The PDK used here is IHP SG13G2 with a modified .lib file: the timing, capacitance and power values were changed, while the .lef, .gds and wire RC files are unchanged. All results below are for the modified .lib, and differ from what the original PDK gives.

<file path="src/rtl/cnt_seq_ctrl.sv">
// cnt_seq_ctrl: run/pause/clear sequencer for the two-nibble up-counter.
// It holds a programmable terminal value (TC). The counter wraps after TC,
// or stops at TC when oneshot is high. C is a carry that can drive a
// cascaded counter stage.
// Build option: define CNT_SEQ_CTRL_BCD_EN for a two-digit BCD count
// (modulus 1..100, reset TC 8'h99, non-BCD terminal values rejected).
// Without it the count is plain 8-bit binary and reset TC is TC_DEF.
module cnt_seq_ctrl #(
    parameter logic [7:0] TC_DEF = 8'd199
) (
    input  logic       Clk,
    input  logic       MR,
    input  logic       start,
    input  logic       stop,
    input  logic       clr,
    input  logic       oneshot,
    input  logic       tc_wr,
    input  logic [7:0] tc_in,
    output logic [3:0] QH,
    output logic [3:0] QL,
    output logic       C,
    output logic       busy,
    output logic       done,
    output logic       tc_err
);

    typedef enum logic [1:0] {IDLE, RUN, PAUSE, DONE} state_t;

    state_t     state, state_next;
    logic [7:0] count, count_next;
    logic [7:0] tc, tc_next;
    logic       tc_err_next;
    logic [7:0] count_inc;
    logic       tc_ok;
    logic       at_tc;

`ifdef CNT_SEQ_CTRL_BCD_EN
    localparam logic [7:0] TC_RESET = 8'h99;

    // BCD count and terminal-value legality: the units digit rolls 9 -> 0
    // into the tens digit; both digits of a new TC must be 0..9.
    always_comb begin
        if (count[3:0] == 4'd9)
            count_inc = {count[7:4] + 4'd1, 4'd0};
        else
            count_inc = {count[7:4], count[3:0] + 4'd1};
        tc_ok = (tc_in[7:4] <= 4'd9) && (tc_in[3:0] <= 4'd9);
    end
`else
    localparam logic [7:0] TC_RESET = TC_DEF;

    // Binary count: every terminal value is legal.
    always_comb begin
        count_inc = count + 8'd1;
        tc_ok     = 1'b1;
    end
`endif

    // Both encodings store the count in the same form as TC, so a plain
    // equality check is also a digit-wise check in the BCD build.
    assign at_tc = (count == tc);

    // State register.
    always_ff @(posedge Clk or negedge MR) begin
        if (!MR)
            state <= IDLE;
        else
            state <= state_next;
    end

    // Count, terminal value and registered write-error pulse.
    always_ff @(posedge Clk or negedge MR) begin
        if (!MR) begin
            count  <= 8'd0;
            tc     <= TC_RESET;
            tc_err <= 1'b0;
        end else begin
            count  <= count_next;
            tc     <= tc_next;
            tc_err <= tc_err_next;
        end
    end

    // Next-state and datapath decisions. Command priority is clr > stop > start.
    // TC may only change in IDLE, where the count is 0. This keeps the count
    // from ever passing TC.
    always_comb begin
        state_next  = state;
        count_next  = count;
        tc_next     = tc;
        tc_err_next = 1'b0;

        if (tc_wr) begin
            if (state == IDLE && tc_ok)
                tc_next = tc_in;
            else
                tc_err_next = 1'b1;
        end

        if (clr) begin
            state_next = IDLE;
            count_next = 8'd0;
        end else begin
            case (state)
                IDLE: begin
                    count_next = 8'd0;
                    if (!stop && start)
                        state_next = RUN;
                end
                RUN: begin
                    if (stop) begin
                        state_next = PAUSE;
                    end else if (at_tc) begin
                        if (oneshot)
                            state_next = DONE;
                        else
                            count_next = 8'd0;
                    end else begin
                        count_next = count_inc;
                    end
                end
                PAUSE: begin
                    if (!stop && start)
                        state_next = RUN;
                end
                DONE: begin
                    if (!stop && start) begin
                        state_next = RUN;
                        count_next = 8'd0;
                    end
                end
                default: begin
                    state_next = IDLE;
                    count_next = 8'd0;
                end
            endcase
        end
    end

    // Status outputs. C is high in the last cycle of each period, so a
    // cascaded stage can use it directly as its count enable.
    always_comb begin
        QH   = count[7:4];
        QL   = count[3:0];
        C    = (state == RUN) && at_tc && !stop && !clr;
        busy = (state == RUN) || (state == PAUSE);
        done = (state == DONE);
    end

endmodule

</file>
<file path="config.mk">
export PLATFORM = ihp-sg13g2
export DESIGN_NAME = cnt_seq_ctrl
export DESIGN_NICKNAME = d
export VERILOG_FILES = /design/src/rtl/cnt_seq_ctrl.sv
export SDC_FILE = /design/constraint.sdc
export NUM_CORES = 1
export LEC_CHECK = 0
export ABC_AREA = 1
export BUFFER_PORTS_ARGS = -buffer_cell sg13g2_buf_2
export CAP_MARGIN = 20
export CELL_PAD_IN_SITES_DETAIL_PLACEMENT = 0
export CELL_PAD_IN_SITES_GLOBAL_PLACEMENT = 2
export CORE_MARGIN = 30
export CORE_UTILIZATION = 31
export DETAILED_ROUTE_END_ITERATION = 6
export LIB_FILES = /design/modified/sg13g2_stdcell_typ_1p20V_25C.lib
export PLACE_DENSITY_LB_ADDON = 0.3
export SYNTH_ARGS = -nofsm -noshare
export SYNTH_HDL_FRONTEND = slang
export SYNTH_SLANG_ARGS = --single-unit
</file>
<file path="constraint.sdc">
create_clock -name Clk -period 0.8 [get_ports Clk]
set_input_delay 0.16 -clock Clk [delete_from_list [all_inputs] [get_ports Clk]]
set_output_delay 0.16 -clock Clk [all_outputs]
set_load 0.01 [all_outputs]
</file>
<file path="ihp-sg13g2_excerpts/config.mk">
# From ihp-sg13g2/config.mk (excerpt)
# The design's config.mk overrides what is set with ?=.
export DONT_USE_CELLS += \
sg13g2_lgcp_1 \
sg13g2_sighold \
sg13g2_slgcp_1 \
sg13g2_dfrbp_2
export IO_PLACER_V ?= Metal2
export IO_PLACER_H ?= Metal3
export CORE_MARGIN ?= 17.5
export PLACE_DENSITY ?= 0.65
export MIN_ROUTING_LAYER    ?= Metal2
export MAX_ROUTING_LAYER    ?= Metal5
</file>
<file path="ihp-sg13g2_excerpts/tech.lef">
# From ihp-sg13g2/lef/sg13g2_tech.lef (excerpt)
LAYER Metal1
  TYPE ROUTING ;
  DIRECTION HORIZONTAL ;
  PITCH 0.42 ;
  WIDTH 0.16 ;
END Metal1
LAYER Metal2
  TYPE ROUTING ;
  DIRECTION VERTICAL ;
  PITCH 0.48 ;
  WIDTH 0.20 ;
END Metal2
LAYER Metal3
  TYPE ROUTING ;
  DIRECTION HORIZONTAL ;
  PITCH 0.42 ;
  WIDTH 0.20 ;
END Metal3
LAYER Metal4
  TYPE ROUTING ;
  DIRECTION VERTICAL ;
  PITCH 0.48 ;
  WIDTH 0.20 ;
END Metal4
LAYER Metal5
  TYPE ROUTING ;
  DIRECTION HORIZONTAL ;
  PITCH 0.42 ;
  WIDTH 0.20 ;
END Metal5
# From ihp-sg13g2/lef/sg13g2_stdcell.lef (excerpt)
SITE CoreSite
  CLASS CORE ;
  SIZE 0.48 BY 3.78 ;
END CoreSite
</file>
<file path="ihp-sg13g2_excerpts/setRC.tcl">
# From ihp-sg13g2/setRC.tcl (excerpt)
# kohm/um and pF/um, for estimates until the routed wires are extracted.
set_layer_rc -layer Metal2 -resistance 2.53519E-03 -capacitance 1.69121E-04
set_layer_rc -layer Metal3 -resistance 1.54329E-03 -capacitance 1.82832E-04
set_layer_rc -layer Metal4 -resistance 6.31424E-04 -capacitance 1.66454E-04
set_layer_rc -layer Metal5 -resistance 6.84051E-04 -capacitance 8.57431E-05
set_wire_rc -signal -resistance 2.07259E-03 -capacitance 1.73072E-04
set_wire_rc -clock -resistance 2.48603E-03 -capacitance 1.44812E-04
</file>
<file path="ihp-sg13g2_excerpts/modified/cells.lib">
/* modified .lib: these are not the original PDK's values */
/* An excerpt, not the whole library; the values are the modified ones that the flow read. It holds,
   for a selection of cell families, the type with the most instances after synthesis of run 1. Some
   cells of the worst setup path after synthesis of run 1 are included. Some of that path's arcs
   have their delay table, with only the index points near the path's slews and loads. The other
   tables are samples, cut to their first index points. Other cells, attributes and tables are
   omitted. */
/* /design/modified/sg13g2_stdcell_typ_1p20V_25C.lib (modified) */
library (sg13g2_stdcell_typ_1p20V_25C) {
  delay_model : table_lookup;
  capacitive_load_unit (1,pf);
  leakage_power_unit : "1pW";
  time_unit : "1ns";
  voltage_unit : "1V";
  nom_voltage : 1.2;
  power_lut_template (POWER_7x7ds1) {
    variable_1 : input_transition_time;
    variable_2 : total_output_net_capacitance;
  }
  lu_table_template (TIMING_DELAY_7x7ds1) {
    variable_1 : input_net_transition;
    variable_2 : total_output_net_capacitance;
  }
  power_lut_template (passive_POWER_7x1ds1) {
    variable_1 : input_transition_time;
  }
  cell (sg13g2_a21oi_1) {
    area : 9.072;
    cell_leakage_power : 133.938;
    pin (Y) {
      direction : "output";
      function : "!((A1*A2)+B1)";
      max_capacitance : 0.3;
      timing () {
        related_pin : "A1";
        timing_sense : negative_unate;
        timing_type : combinational;
        cell_rise (TIMING_DELAY_7x7ds1) {
          index_1 ("0.0186, 0.0966, 0.174");
          index_2 ("0.001, 0.0234");
          values ( \
            "0.0258006, 0.0982867", \
            "0.0399563, 0.116139", \
            "0.0477051, 0.131149" \
          );
        }
      }
    }
    pin (A1) {
      direction : "input";
      capacitance : 0.00256183;
    }
    pin (A2) {
      direction : "input";
      capacitance : 0.00259207;
    }
    pin (B1) {
      direction : "input";
      capacitance : 0.00244655;
    }
  }
  cell (sg13g2_and3_1) {
    area : 12.7008;
    cell_leakage_power : 108.53;
    pin (X) {
      direction : "output";
      function : "(A*B*C)";
      max_capacitance : 0.3;
      timing () {
        related_pin : "A";
        timing_sense : positive_unate;
        timing_type : combinational;
        cell_rise (TIMING_DELAY_7x7ds1) {
          index_1 ("0.0186, 0.0966");
          index_2 ("0.001, 0.0234, 0.039");
          values ( \
            "0.0773143, 0.142337, 0.180145", \
            "0.104662, 0.170123, 0.208179" \
          );
        }
      }
    }
    pin (A) {
      direction : "input";
      capacitance : 0.00256108;
    }
    pin (B) {
      direction : "input";
      capacitance : 0.00253955;
    }
    pin (C) {
      direction : "input";
      capacitance : 0.0025477;
    }
  }
  cell (sg13g2_buf_8) {
    area : 23.5872;
    cell_leakage_power : 858.936;
    pin (X) {
      direction : "output";
      function : "A";
      max_capacitance : 2.4;
      timing () {
        related_pin : "A";
        timing_sense : positive_unate;
        timing_type : combinational;
        cell_rise (TIMING_DELAY_7x7ds1) {
          index_1 ("0.0186, 0.0966");
          index_2 ("0.001, 0.1872, 0.312");
          values ( \
            "0.0312874, 0.0720782, 0.0966437", \
            "0.05246, 0.0939092, 0.118391" \
          );
        }
      }
    }
    pin (A) {
      direction : "input";
      capacitance : 0.00745223;
    }
  }
  cell (sg13g2_dfrbpq_1) {
    area : 48.9888;
    cell_leakage_power : 571.778;
    pin (Q) {
      direction : "output";
      function : "IQ";
      max_capacitance : 0.3;
      timing () {
        related_pin : "CLK";
        timing_sense : non_unate;
        timing_type : rising_edge;
        cell_rise (TIMING_DELAY_7x7ds1) {
          index_1 ("0.0186, 0.0966");
          index_2 ("0.0234, 0.039, 0.0648");
          values ( \
            "0.115209, 0.137733, 0.175106", \
            "0.135045, 0.15763, 0.194816" \
          );
        }
      }
    }
    pin (CLK) {
      direction : "input";
      capacitance : 0.00227114;
      internal_power () {
        rise_power (passive_POWER_7x1ds1) {
          index_1 ("0.0186, 0.0966");
          values ( \
            "0.0109363, 0.0105539" \
          );
        }
      }
    }
    pin (D) {
      direction : "input";
      capacitance : 0.00116409;
    }
    pin (RESET_B) {
      direction : "input";
      capacitance : 0.00417106;
    }
    ff (IQ,IQN) {
      clear : "RESET_B'";
      clocked_on : "CLK";
      next_state : "D";
    }
  }
  cell (sg13g2_inv_1) {
    area : 5.4432;
    cell_leakage_power : 51.0326;
    pin (Y) {
      direction : "output";
      function : "!(A)";
      max_capacitance : 0.3;
    }
    pin (A) {
      direction : "input";
      capacitance : 0.00240866;
    }
  }
  cell (sg13g2_inv_2) {
    area : 7.2576;
    pin (Y) {
      direction : "output";
      function : "!(A)";
      max_capacitance : 0.6;
      timing () {
        related_pin : "A";
        timing_sense : negative_unate;
        timing_type : combinational;
        cell_rise (TIMING_DELAY_7x7ds1) {
          index_1 ("0.0186, 0.0966, 0.174");
          index_2 ("0.001, 0.0468");
          values ( \
            "0.0150207, 0.0708138", \
            "0.0282773, 0.106441", \
            "0.0347143, 0.134488" \
          );
        }
      }
    }
    pin (A) {
      direction : "input";
      capacitance : 0.0047669;
    }
  }
  cell (sg13g2_nand2_1) {
    area : 7.2576;
    cell_leakage_power : 62.5591;
    pin (Y) {
      direction : "output";
      function : "!(A*B)";
      max_capacitance : 0.3;
      timing () {
        related_pin : "A";
        timing_sense : negative_unate;
        timing_type : combinational;
        cell_fall (TIMING_DELAY_7x7ds1) {
          index_1 ("0.0186, 0.0966, 0.174");
          index_2 ("0.001, 0.0234");
          values ( \
            "0.0186926, 0.076968", \
            "0.0328173, 0.102671", \
            "0.0407791, 0.124743" \
          );
        }
      }
      internal_power () {
        related_pin : "B";
        rise_power (POWER_7x7ds1) {
          index_1 ("0.0186, 0.0966, 0.174");
          index_2 ("0.001, 0.0234");
          values ( \
            "0.00136189, 0.00146489", \
            "0.00125538, 0.00136985", \
            "0.0013366, 0.0013268" \
          );
        }
      }
    }
    pin (A) {
      direction : "input";
      capacitance : 0.00271277;
    }
    pin (B) {
      direction : "input";
      capacitance : 0.00279943;
    }
  }
  cell (sg13g2_nor2_1) {
    area : 7.2576;
    cell_leakage_power : 109.459;
    pin (Y) {
      direction : "output";
      function : "!(A+B)";
      max_capacitance : 0.3;
      timing () {
        related_pin : "A";
        timing_sense : negative_unate;
        timing_type : combinational;
        cell_rise (TIMING_DELAY_7x7ds1) {
          index_1 ("0.0186, 0.0966, 0.174");
          index_2 ("0.001, 0.0234, 0.039");
          values ( \
            "0.0243298, 0.100292, 0.152364", \
            "0.0380541, 0.118343, 0.17059", \
            "0.0455114, 0.134094, 0.187007" \
          );
        }
      }
      internal_power () {
        related_pin : "B";
        rise_power (POWER_7x7ds1) {
          index_1 ("0.0186, 0.0966, 0.174");
          index_2 ("0.001, 0.0234");
          values ( \
            "0.00231879, 0.0027525", \
            "0.0022322, 0.00248956", \
            "0.00239216, 0.0024666" \
          );
        }
      }
    }
    pin (A) {
      direction : "input";
      capacitance : 0.00258458;
    }
    pin (B) {
      direction : "input";
      capacitance : 0.0024812;
    }
  }
  cell (sg13g2_nor2_2) {
    area : 10.8864;
    pin (Y) {
      direction : "output";
      function : "!(A+B)";
      max_capacitance : 0.3;
      timing () {
        related_pin : "A";
        timing_sense : negative_unate;
        timing_type : combinational;
        cell_rise (TIMING_DELAY_7x7ds1) {
          index_1 ("0.0186, 0.0966");
          index_2 ("0.001, 0.0234");
          values ( \
            "0.0228489, 0.0615977", \
            "0.0363823, 0.0794008" \
          );
        }
      }
      timing () {
        related_pin : "B";
        timing_sense : negative_unate;
        timing_type : combinational;
        cell_fall (TIMING_DELAY_7x7ds1) {
          index_1 ("0.0186, 0.0966");
          index_2 ("0.001, 0.0234");
          values ( \
            "0.0114591, 0.027614", \
            "0.0224073, 0.0504889" \
          );
        }
      }
    }
    pin (A) {
      direction : "input";
      capacitance : 0.00493282;
    }
    pin (B) {
      direction : "input";
      capacitance : 0.00476367;
    }
  }
  cell (sg13g2_o21ai_1) {
    area : 9.072;
    cell_leakage_power : 150.702;
    pin (Y) {
      direction : "output";
      function : "!((A1+A2)*B1)";
      max_capacitance : 0.3;
      timing () {
        related_pin : "A1";
        timing_sense : negative_unate;
        timing_type : combinational;
        cell_rise (TIMING_DELAY_7x7ds1) {
          index_1 ("0.0186, 0.0966");
          index_2 ("0.001, 0.0234");
          values ( \
            "0.0621626, 0.207973", \
            "0.0886739, 0.23811" \
          );
        }
      }
    }
    pin (A1) {
      direction : "input";
      capacitance : 0.00343898;
    }
    pin (A2) {
      direction : "input";
      capacitance : 0.00340741;
    }
    pin (B1) {
      direction : "input";
      capacitance : 0.00327382;
    }
  }
  cell (sg13g2_xnor2_1) {
    area : 14.5152;
    cell_leakage_power : 188.924;
    pin (Y) {
      direction : "output";
      function : "!(A^B)";
      max_capacitance : 0.3;
      timing () {
        related_pin : "A";
        timing_sense : non_unate;
        timing_type : combinational;
        cell_rise (TIMING_DELAY_7x7ds1) {
          index_1 ("0.0186, 0.0966, 0.174");
          index_2 ("0.001, 0.0234, 0.039");
          values ( \
            "0.0456927, 0.156589, 0.232131", \
            "0.0688278, 0.18361, 0.259458", \
            "0.0831996, 0.206948, 0.283452" \
          );
        }
      }
    }
    pin (A) {
      direction : "input";
      capacitance : 0.00494718;
    }
    pin (B) {
      direction : "input";
      capacitance : 0.00447771;
    }
  }
}
</file>
The following results are with the modified .lib, not the original.
# --- Word-level counts from Yosys, hierarchy flattened ---
# Cells that the tools add are included.
classes:
  addsub: 1
  eq_ne: 10
  mux: 14
  n_reduce_logical: 13
op_table:
  columns: ["operator", "n"]
  rows:
  - ["$mux W8", 5]
  - ["$pmux W8 S3", 1]
  - ["$ne A4 B4 Y1 const B", 3]
  - ["$mux W2", 5]
  - ["$add A8 B1 Y8 const B", 1]
  - ["$eq A8 B8 Y1", 1]
  - ["$eq A2 B2 Y1 const B", 2]
  - ["$logic_and A1 B1 Y1", 4]
  - ["$pmux W2 S2", 1]
  - ["$reduce_and A4 Y1", 1]
  - ["$reduce_bool A4 Y1", 1]
  - ["$ne A3 B1 Y1 const B", 1]
  - ["$ne A3 B2 Y1 const B", 1]
  - ["$ne A3 B3 Y1 const B", 1]
  - ["$reduce_and A3 Y1", 1]
  - ["$reduce_or A3 Y1", 1]
  - ["$eq A2 B1 Y1 const B", 1]
  - ["$logic_not A1 Y1", 2]
  - ["$logic_not A2 Y1", 1]
  - ["$mux W1", 2]
  - ["$reduce_and A2 Y1", 1]
  - ["$logic_or A1 B1 Y1", 1]
word_totals:
  reg_bits: 19
  word_cells: 42

# --- Depth between registers and ports, before layout ---
# Gate-level depths: netlist of run 1.
logic_depth:
  depth_word: 5
  ltp_mapped: 11
  ltp_nobuf: 11

# --- Worst setup path before layout of run 1 ---
# No wires, ideal clock.
synth_timing:
  path_type: "reg-to-output"
  start: "register count[0]"
  end: "output port C"
  arrival_time_ns: 0.402
  setup_slack_ns: 0.238
  stages_incl_launch_ff: 8
  n_path_buf: 0
  path_cell_list: "dfrbpq_1 nor2_2 inv_2 nand2_1 nor2_1 nand2_2 nor2_2 and3_1"
synth_via:
  elab_chain_cells: 4
synth_lines:
  columns: ["element", "line", "text"]
  rows:
  - ["start, declared", "30", "logic [7:0] count, count_next;"]
  - ["start signal, assigned", "78", "count <= count_next;"]
  - ["$eq A8 B8 Y1", "61", "assign at_tc = (count == tc);"]
  - ["$logic_and A1 B1 Y1 (3 in a row)", "145", "C = (state == RUN) && at_tc && !stop && !clr;"]
  - ["end, declared", "21", "output logic C,"]
# No other way between the ends.

# --- Final worst setup path of run 1 ---
layout_timing:
  start: "register count[3]"
  end: "output port C"
# The elaborated chain is that of the path after synthesis.

# --- Use of the excerpt's cells after synthesis of run 1 ---
synth_cells_by_type:
  columns: ["cell", "n", "area_um2"]
  rows:
  - ["nor2_1", 36, 261.3]
  - ["nor2_2", 20, 217.7]
  - ["dfrbpq_1", 19, 930.8]
  - ["nand2_1", 15, 108.9]
  - ["inv_1", 13, 70.8]
  - ["a21oi_1", 11, 99.8]
  - ["xnor2_1", 5, 72.6]
  - ["o21ai_1", 5, 45.4]
  - ["inv_2", 5, 36.3]
  - ["buf_8", 2, 47.2]
  - ["and3_1", 1, 12.7]
  - ["other types (10)", 34, 348.4]
  - ["total", 166, 2251.7]

# --- Cell delays on the worst setup path before layout of run 1 ---
# No wires, ideal clock.
synth_launch:
  path_type: "reg-to-output"
  launch_clk_at_ns: 0.0000
synth_path_arcs:
  columns: ["cell", "arc", "edge_in_out", "input_transition_ns", "fanout", "load_cap_pF", "arc_delay_ns"]
  rows:
  - ["dfrbpq_1", "CLK to Q", "rise to rise", 0.0000, 7, 0.0330, 0.1243]
  - ["nor2_2", "B to Y", "rise to fall", 0.0736, 1, 0.0047, 0.0232]
  - ["inv_2", "A to Y", "fall to rise", 0.0146, 1, 0.0028, 0.0164]
  - ["nand2_1", "A to Y", "rise to fall", 0.0107, 1, 0.0026, 0.0214]
  - ["nor2_1", "A to Y", "fall to rise", 0.0169, 1, 0.0053, 0.0387]
  - ["nand2_2", "A to Y", "rise to fall", 0.0359, 2, 0.0076, 0.0294]
  - ["nor2_2", "A to Y", "fall to rise", 0.0235, 3, 0.0100, 0.0394]
  - ["and3_1", "A to X", "rise to rise", 0.0344, 1, 0.0100, 0.1090]
synth_capture:
  arrival_time_ns: 0.4019
  required_time_ns: 0.6400
  setup_slack_ns: 0.2381

The following results are with the modified .lib, not the original.
==> results.md, run 1 <==
* Finished Layout Cells at 200
* Final count of hold timing violations at 0
* DR WL Metal3 at 1.880 mm
* Synthesized Nets at 181
* Most used DFF post-synth: dfrbpq_1
* Max Cap Viol at 0
* Wirelength per Cell at between 20 and 25 um
* DRC at 0
* Gpl congestion at 0.4943
* Commonest non-fill, non-tap cell in the layout: nor2_1
* Commonest cells after routing, fill and taps aside: 36 x nor2_1, 26 x buf_2, 20 x nor2_2, 19 x dfrbpq_1, 15 x nand2_1
* Area Growth Syn to Fin at 12.97%
* Hold/Removal Path Class: primary input to flip-flop
* Nets at 216
* Skew-Pair Late Insertion Delay at approximately 0.10 ns
* Placed instance count at just under 200
* Unique cell type count in the Yosys netlist at 21
* Crit end category: output pin
* Max-fanout violation count at 0
* TritonCTS clock tree: done
* DP Wirelength at around 3.8 mm
* Vias in the first global route at roughly 1.1k
* Fraction of layout cells with a size suffix above 1 at 0.3450
* Max Slew Vio Count at 0
* Data required, critical path at 0.64 ns
* Clock sinks at 19
* Yosys warnings at 1
* Core area at around 7100 um2
* Leak pwr at 241.3 nW
* Die width at 145.2 um
* Routed wire length at around 4.6 mm
* Sequential fraction of the synthesis area at 0.4134
* Die Ht at 145.2 um
* Clock Skews at 0.002503 ns
* CTS clk-pin slew, worst paths at 0.02 ns
* Worst slew margin at 0.9365
* Max Root-Sink Buffers at 2
* Outcome: finished, final reports clean
* Vias at between 1k and 1.5k
* Type of origin of the critical path: flip-flop
* Metal4 wire length at around 22 um
* Fmax at about 1400 MHz
* Post-CTS resize count at 0
* DR pass1 iterations at 4
* GRT Util Overall at 0.03027
* Number of diodes at 0
* Post-CTS Setup Repair Bufs at 0
* Syn_area_per_cell at 13.56 um2
* CTS Hold Bufs at 0
* Top Ports at 27
* Post-DRT Antenna Nets at 0
* Initial antenna violation count at 0
* Crit path max fanout at 6
* Worst VDD drop at approximately 4.4 mV
* I/O Buffers at 26
* Root Buffer: buf_4
* Final setup fails at 0
* Mapped Area at around 2300 um2
* Tightest Pin Transition at between 0.15 and 0.2 ns
* Cells after Synth at approximately 170
* TritonCTS Buffers at 5
* First-iteration detailed-routing DRC count at 42
* Largest net degree at the start of global routing at 9
* Final TNS setup at 0 ns
* Yosys reg bits at 19
* Fin crit share at 0.8999
* Unrepaired setup endpoints after global routing: no
* Minimum clock period at 0.7200 ns
* Global route total overflow at 0
* H-tree Lvls at 2
* Rows at 22
* Worst EP arrival at 0.56 ns
* Routed vias/inst at ~5.2
* Crit Path Category: flip-flop to output pin
* WL Metal2 at 2.699 mm
* First-pass GRT wire length at slightly above 7 mm
* Tap Count at 0
* Power per cell area at around 940 nW/um2
* Starting Density at 0.3187
* Area of the die at around 21000 um2
final cells by class:
cell class                 instances  area [um2]
clock buffer                       5       72.58
clock inverter                     1       5.443
multi-input combinational        121        1105
inverter                          22       150.6
fill                             493        4521
sequential                        19       930.8
timing repair buffer              32       279.4
sequential cells by signal, indices dropped and copies added, names as in the netlist:
| register | flops |
|---|---|
| tc | 8 |
| count | 8 |
| state | 2 |
| tc_err | 1 |
power breakdown:
group | switching [W] | internal, W | total [W]
registers | 0.0000889 | 0.00146 | 0.00155
clock network | 0.000196 | 0.000191 | 0.000388
logic | 0.000260 | 0.000187 | 0.000447
per-layer routing:
metal	global-route usage	share of wire	vias to the layer above
Metal1	-	-	596
Metal2	0.07898	0.59	439
Metal3	0.04586	0.41	6
Metal4	0	0.0048	0
Metal5	0	0	-
cell families (layout without fill, tap and decap cells):
group,after synthesis,count (layout),share of synthesized area
AOI/OAI and AO/OA,18,18,0.07736
xor gates and xnor gates,5,5,0.03223
DFF,19,19,0.4134
buffers and inverters,26,60,0.09589
and+or+nand+nor,98,98,0.3811
Yosys cell counts (2+ instances only):
cell      number  area, um2
nor2_1        36      261.3
nor2_2        20      217.7
dfrbpq_1      19      930.8
nand2_1       15      108.9
inv_1         13      70.76
a21oi_1       11      99.79
nor3_1         9      81.65
inv_2          5      36.29
nand2_2        5      54.43
nor2b_1        5      45.36
o21ai_1        5      45.36
xnor2_1        5      72.58
inv_4          4      43.55
nand3_1        4      36.29
a21oi_2        2      29.03
buf_2          2      18.14
buf_8          2      47.17
through the flow:
| stage | util | cell area, um2 | hold WS, ns | setup slack (ns) | power (W) |
|---|---|---|---|---|---|
| global route | 0.3600 | 2544 | 0.1411 | 0.01383 | 0.002516 |
| floorplan | - | 2252 | 0.1471 | 0.2381 | 0.001860 |
| detailed placement | 0.3490 | 2466 | 0.1578 | 0.1690 | 0.002018 |
| finish | 0.3600 | 2544 | 0.1498 | 0.08004 | 0.002384 |
| global placement | 0.3490 | 2466 | 0.1545 | 0.1766 | 0.002009 |
| CTS | 0.3600 | 2544 | 0.1433 | 0.06651 | 0.002420 |
worst paths after layout:
path / start / end / slack [ns] / depth (start not counted)
min: tc_wr / tc_err / 0.15 / 3
min reg2reg: tc[5] / tc[5] / 0.16 / 2
max: count[3] / C / 0.08 / 8
min in group asynchronous: MR / tc[0] / 0.17 / 1
max in group asynchronous: MR / tc[7] / 0.49 / 2
max reg2reg: count[3] / count[2] / 0.19 / 11
critical path, stage by stage, from the launching register on:
cell,delay [ns]
dfrbpq_1,0.13
inv_2,0.03
nor2_2,0.03
nor2_1,0.02
nor2_1,0.04
nand2_2,0.04
nor2_2,0.04
and3_1,0.09
buf_2,0.05
Note: power is estimated with default switching activity, not from simulation.
==> run 2: changes to the inputs <==
Settings changed: BUFFER_PORTS_ARGS -buffer_cell sg13g2_buf_2 to default, CORE_UTILIZATION 31 to 34, DONT_BUFFER_PORTS from default to 1.
The following results are with the modified .lib, not the original.
==> run 2 against run 1 <==
Net effect:
- clock-buffer cell count did not move
- cell count is 14% lower
- register-to-register slack about the same
- sequential power is essentially flat
- critical path depth is 1 lower
- via count decreased by 7.9%
- largest power group unchanged
- highest routed layer unchanged
==> results.md, run 2 (synthesized netlist as in run 1, its figures left out) <==
* Outcome: finished, final reports clean (unchanged)
* Final TNS setup at 0 ns (unchanged)
* Biggest regs: count x8, tc x8, state x2 (unchanged)
* Die width at 141.4 um (was 145.2 um)
* GRT Util Overall at 0.03118 (was 0.03027)
* I/O Buffers at 0 (was 26)
* Tightest Pin Transition at 0.1760 ns (was 0.1591 ns)
* Fraction of layout cells with a size suffix above 1 at 0.2616 (was 0.3450)
* Routed vias/inst at 5.576 (was 5.205)
* Vias in the first global route at 1027 (was 1107)
* Clock sinks at 19 (unchanged)
* Clock Skews at 0.002741 ns (was 0.002503 ns)
* Fin crit share at 0.9073 (was 0.8999)
* Largest net degree at the start of global routing at 20 (was 9)
* Max Cap Viol at 0 (unchanged)
* Max Root-Sink Buffers at 2 (unchanged)
* DRC at 0 (unchanged)
* Commonest non-fill, non-tap cell in the layout: nor2_1 (unchanged)
* CTS clk-pin slew, worst paths at 0.02 ns (about the same)
* Worst VDD drop at 2.285 mV (was 4.371 mV)
* Nets at 188 (was 216)
* Crit Path Category: flip-flop to output pin (unchanged)
* Unrepaired setup endpoints after global routing: no (unchanged)
* Worst EP arrival at 0.57 ns (was 0.56 ns)
* Vias at 959 (was 1041)
* Area of the die at 19990 um2 (was 21090 um2)
* Core area at 6439 um2 (was 7065 um2)
* Area Growth Syn to Fin at 2.015% (was 12.97%)
* Setup crit end: C (unchanged)
* Initial antenna violation count at 0 (unchanged)
* GRT Metal2 Usage at 0.08076 (was 0.07898)
* Commonest cells after routing, fill and taps aside: 36 x nor2_1, 20 x nor2_2, 17 x dfrbpq_1, 15 x nand2_1, 14 x inv_1 (was 36 x nor2_1, 26 x buf_2, 20 x nor2_2, 19 x dfrbpq_1, 15 x nand2_1)
* Wirelength per Cell at 25.33 um (was 23.01 um)
* Max-fanout violation count at 0 (unchanged)
* Metal4 GRT Util at 0 (unchanged)
* Final setup fails at 0 (unchanged)
* H-tree Lvls at 2 (unchanged)
* Final count of hold timing violations at 0 (unchanged)
* Reg2reg end: count[4] (was count[2])
* Post-DRT Antenna Nets at 0 (unchanged)
* Gpl congestion at 0.4910 (was 0.4943)
* Root Buffer: buf_4 (unchanged)
* Hold/Removal Path Class: primary input to async pin (was primary input to flip-flop)
* CP Launch Point: count[2] (was count[3])
* R2R Path Start: count[2] (was count[3])
* Leak pwr at 221.8 nW (was 241.3 nW)
* Minimum clock period at 0.7258 ns (was 0.7200 ns)
* Type of origin of the critical path: flip-flop (unchanged)
* Worst Reg2Reg Path Length in Cells at 11 (unchanged)
* Crit path max fanout at 4 (was 6)
* Max Slew Vio Count at 0 (unchanged)
* DR pass1 iterations at 4 (unchanged)
* Power per cell area at 1011 nW/um2 (was 937.3 nW/um2)
* First-iteration detailed-routing DRC count at 49 (was 42)
* TritonCTS Buffers at 5 (unchanged)
* Number of diodes at 0 (unchanged)
* Skew-Pair Late Insertion Delay at 0.10 ns (about the same)
* Rows at 21 (was 22)
* Gr busiest metal: Metal2 (unchanged)
* Grt Metal3 use at 0.04767 (was 0.04586)
* Tap Count at 0 (unchanged)
* Crit end category: output pin (unchanged)
* Design Power at 0.002321 W (was 0.002384 W)
* TritonCTS clock tree: done (unchanged)
* Routed wire length at 4.356 mm (was 4.601 mm)
* Data required, critical path at 0.64 ns (about the same)
* Starting Density at 0.3497 (was 0.3187)
* DP Wirelength at 3.429 mm (was 3.754 mm)
* Reg2reg setup slack at 0.18 ns (was 0.19 ns)
* Top Ports at 27 (unchanged)
* Worst slew margin at 0.9298 (was 0.9365)
* Global route total overflow at 0 (unchanged)
* Layout Utilization at 0.3567 (was 0.3600)
* Die Ht at 141.4 um (was 145.2 um)
* First-pass GRT wire length at 6.688 mm (was 7.106 mm)
* Fmax at 1378 MHz (was 1389 MHz)
## run 2: area by class of cell
type	count	area, um2
Clock buffer	5	72.58
Clock inverter	1	5.443
Fill cell	435	4142
Inverter	22	150.6
Multi-Input combinational cell	121	1105
Sequential cell	19	934.4
Timing Repair Buffer	4	29.03
## run 2: repair_timing
item,in CTS,in global routing
setup endpoints to repair,0,1
hold buffers,0,0
setup buffers,0,0
hold endpoints to repair,0,0
resized for setup,0,2
## run 2: worst min-delay path by stage
stage               endpoint  start  cells after the start
floorplan              tc[5]  tc[5]                      2
global placement       tc[5]  tc[5]                      2
detailed placement     tc[5]  tc[5]                      2
CTS                   tc_err  tc_wr                      2
global route           tc[3]     MR                      0
finish                 tc[3]     MR                      0
## run 2: layer usage
| metal | routed length (um) | vias up |
|---|---|---|
| Metal5 | 0 | - |
| Metal4 | 39 | 0 |
| Metal3 | 1817 | 12 |
| Metal2 | 2500 | 402 |
| Metal1 | - | 545 |
## run 2: power breakdown
part,total [W],switching [W],internal [W]
Combinational,0.000365,0.000218,0.000147
Clock,0.000392,0.000201,0.000191
Sequential,0.00156,0.0000993,0.00146
## run 2: worst max-delay path, cell delays in order (launching register included)
cell	delay, ns
dfrbpq_1	0.13
inv_4	0.04
nor2_2	0.02
nor2_1	0.02
nor2_1	0.04
nand2_2	0.04
nor2_2	0.05
and3_1	0.13
## run 2: per-stage QoR
step | area, um2 | worst slack (ns) | hold slack [ns] | std cells
3_5_place_dp | 2215 | 0.1558 | 0.1573 | 166
6_report | 2297 | 0.07416 | 0.1125 | 172
3_3_place_gp | 2215 | 0.1568 | 0.1541 | 166
4_1_cts | 2293 | 0.04522 | 0.1083 | 172
5_1_grt | 2297 | 0.005784 | 0.1064 | 172
2_1_floorplan | 2252 | 0.2381 | 0.1471 | 166
==> run 3: changes to the inputs <==
==> constraint.sdc (replaced) <==
create_clock -name Clk -period 0.8 [get_ports Clk]
set_input_delay 0.04 -clock Clk [delete_from_list [all_inputs] [get_ports Clk]]
set_output_delay 0.04 -clock Clk [all_outputs]
set_load 0.01 [all_outputs]
The following results are with the modified .lib, not the original.
==> run 3 against run 2 <==
Net effect:
- critical endpoint unchanged
- die area unchanged
- largest power group unchanged
- fmax increased by 15%
- flip-flop and latch count unchanged
- via count increased by 7.1%
- non-clock buffer count increased by 8
==> results.md, run 3 (synthesized netlist as in run 1, its figures left out) <==
* Outcome: finished, final reports clean (unchanged)
* Worst VDD drop at 8.309 mV (was 2.285 mV)
* Clock Skews at 0.002517 ns (was 0.002741 ns)
* Leak pwr at 214.6 nW (was 221.8 nW)
* Global route total overflow at 0 (unchanged)
* Unrepaired setup endpoints after global routing: no (unchanged)
* First-pass GRT wire length at 6.998 mm (was 6.688 mm)
* DR pass1 iterations at 5 (was 4)
* First-iteration detailed-routing DRC count at 37 (was 49)
* Power per cell area at 963.0 nW/um2 (was 1011 nW/um2)
* GRT Util Overall at 0.03243 (was 0.03118)
* Post-CTS Setup Repair Bufs at 0 (unchanged)
* Nets at 196 (was 188)
* Worst EP arrival at 0.59 ns (was 0.57 ns)
* Starting Density at 0.3497 (unchanged)
* Core area at 6439 um2 (unchanged)
* Type of origin of the critical path: flip-flop (unchanged)
* Top Ports at 27 (unchanged)
* CTS clk-pin slew, worst paths at 0.02 ns (about the same)
* Finished Layout Cells at 180 (was 172)
* Clock sinks at 19 (unchanged)
* Routed wire length at 4.596 mm (was 4.356 mm)
* Layout Utilization at 0.3793 (was 0.3567)
* Crit end category: output pin (unchanged)
* Final TNS setup at 0 ns (unchanged)
* Post-DRT Antenna Nets at 0 (unchanged)
* DP Wirelength at 3.407 mm (was 3.429 mm)
* Commonest cells after routing, fill and taps aside: 36 x nor2_1, 20 x nor2_2, 19 x dfrbpq_1, 15 x nand2_1, 14 x inv_1 (was 36 x nor2_1, 20 x nor2_2, 17 x dfrbpq_1, 15 x nand2_1, 14 x inv_1)
* H-tree Lvls at 2 (unchanged)
* Tightest Pin Transition at 0.2032 ns (was 0.1760 ns)
* Hold/Removal Path Class: primary input to flip-flop (was primary input to async pin)
* Commonest non-fill, non-tap cell in the layout: nor2_1 (unchanged)
* Worst slew margin at 0.9190 (was 0.9298)
* Largest net degree at the start of global routing at 20 (unchanged)
* TritonCTS clock tree: done (unchanged)
* Max Root-Sink Buffers at 2 (unchanged)
* Fin crit share at 0.7876 (was 0.9073)
* Skew-Pair Late Insertion Delay at 0.10 ns (about the same)
* Area of the die at 19990 um2 (unchanged)
* Die Ht at 141.4 um (unchanged)
* Initial antenna violation count at 0 (unchanged)
* TritonCTS Buffers at 5 (unchanged)
* Max Cap Viol at 0 (unchanged)
* Number of diodes at 0 (unchanged)
* Die width at 141.4 um (unchanged)
* Crit path max fanout at 7 (was 4)
* Crit Path Category: flip-flop to output pin (unchanged)
* Max-fanout violation count at 0 (unchanged)
* DRC at 0 (unchanged)
* Reg2reg setup slack at 0.18 ns (about the same)
* Area Growth Syn to Fin at 8.461% (was 2.015%)
* Wirelength per Cell at 25.53 um (was 25.33 um)
* Tap Count at 0 (unchanged)
* Data required, critical path at 0.76 ns (was 0.64 ns)
* Rows at 21 (unchanged)
* Root Buffer: buf_4 (unchanged)
* Fmax at 1587 MHz (was 1378 MHz)
* Vias at 1027 (was 959)
* Gpl congestion at 0.4885 (was 0.4910)
* Final setup fails at 0 (unchanged)
* Placed instance count at 164 (was 166)
* Vias in the first global route at 1085 (was 1027)
* Fraction of layout cells with a size suffix above 1 at 0.2389 (was 0.2616)
* Biggest regs: count x8, tc x8, state x2 (unchanged)
* Routed vias/inst at 5.706 (was 5.576)
* I/O Buffers at 0 (unchanged)
* Minimum clock period at 0.6301 ns (was 0.7258 ns)
* Final count of hold timing violations at 0 (unchanged)
* WHS at 0.004927 ns (was 0.1125 ns)
* Max Slew Vio Count at 0 (unchanged)
==> run 3: cell count changes in the layout (fill, tap and decap cells not counted) <==
| cell | previous run | this run |
|---|---|---|
| dfrbpq_2 | 2 | 0 |
| dfrbpq_1 | 17 | 19 |
| dlygate4sd3_1 | 0 | 10 |
| buf_1 | 4 | 2 |
==> run 3: metrics by stage <==
| step | worst slack [ns] | area, um2 | total power, W |
|---|---|---|---|
| 4_1_cts | 0.1493 | 2344 | 0.002359 |
| 6_report | 0.1699 | 2442 | 0.002352 |
| 2_1_floorplan | 0.3050 | 2252 | 0.001860 |
| 5_1_grt | 0.09610 | 2442 | 0.002488 |
| 3_5_place_dp | 0.1678 | 2201 | 0.001941 |
| 3_3_place_gp | 0.1775 | 2201 | 0.001931 |
==> run 3: final timing paths <==
path | cells past startpoint | end | start
min in group asynchronous | 1 | tc[4] | MR
setup reg to reg | 9 | count[3] | count[0]
setup / recovery | 7 | C | count[0]
hold / removal | 1 | tc[2] | tc_in[2]
max in group asynchronous | 1 | tc[6] | MR
hold reg to reg | 2 | tc[5] | tc[5]
==> run 3: where the power goes <==
part,internal (W),switching (W),total [W]
Combinational,0.000165,0.000226,0.000391
Sequential,0.00146,0.000106,0.00157
Clock,0.000191,0.000202,0.000394
Total,0.00182,0.000535,0.00235
==> run 3: what timing repair did <==
action	in CTS	in global routing
hold endpoints to repair	4	7
hold buffers	4	6
gates resized for setup	0	0
==> run 3: metal layers <==
layer	GRT usage	vias to the layer above	routed length (um)
Metal1	-	557	-
Metal2	0.08717	453	2600
Metal3	0.04714	17	1884
Metal4	0	0	111
Metal5	0	-	0
==> run 3: worst max-delay path, cell delays in order, from the launching register on <==
cell      delay, ns
dfrbpq_1       0.15
nor2_2         0.03
inv_2          0.02
nand2_1        0.03
nor2_1         0.05
nand2_2        0.04
nor2_2         0.05
and3_1         0.13
==> run 3: final cells by class <==
| cell class | count | area (um2) |
|---|---|---|
| fill | 442 | 3997 |
| clock inverter | 1 | 5.443 |
| multi-input combinational | 121 | 1105 |
| sequential | 19 | 930.8 |
| clock buffer | 5 | 72.58 |
| inverter | 22 | 150.6 |
| timing repair buffer | 12 | 177.8 |
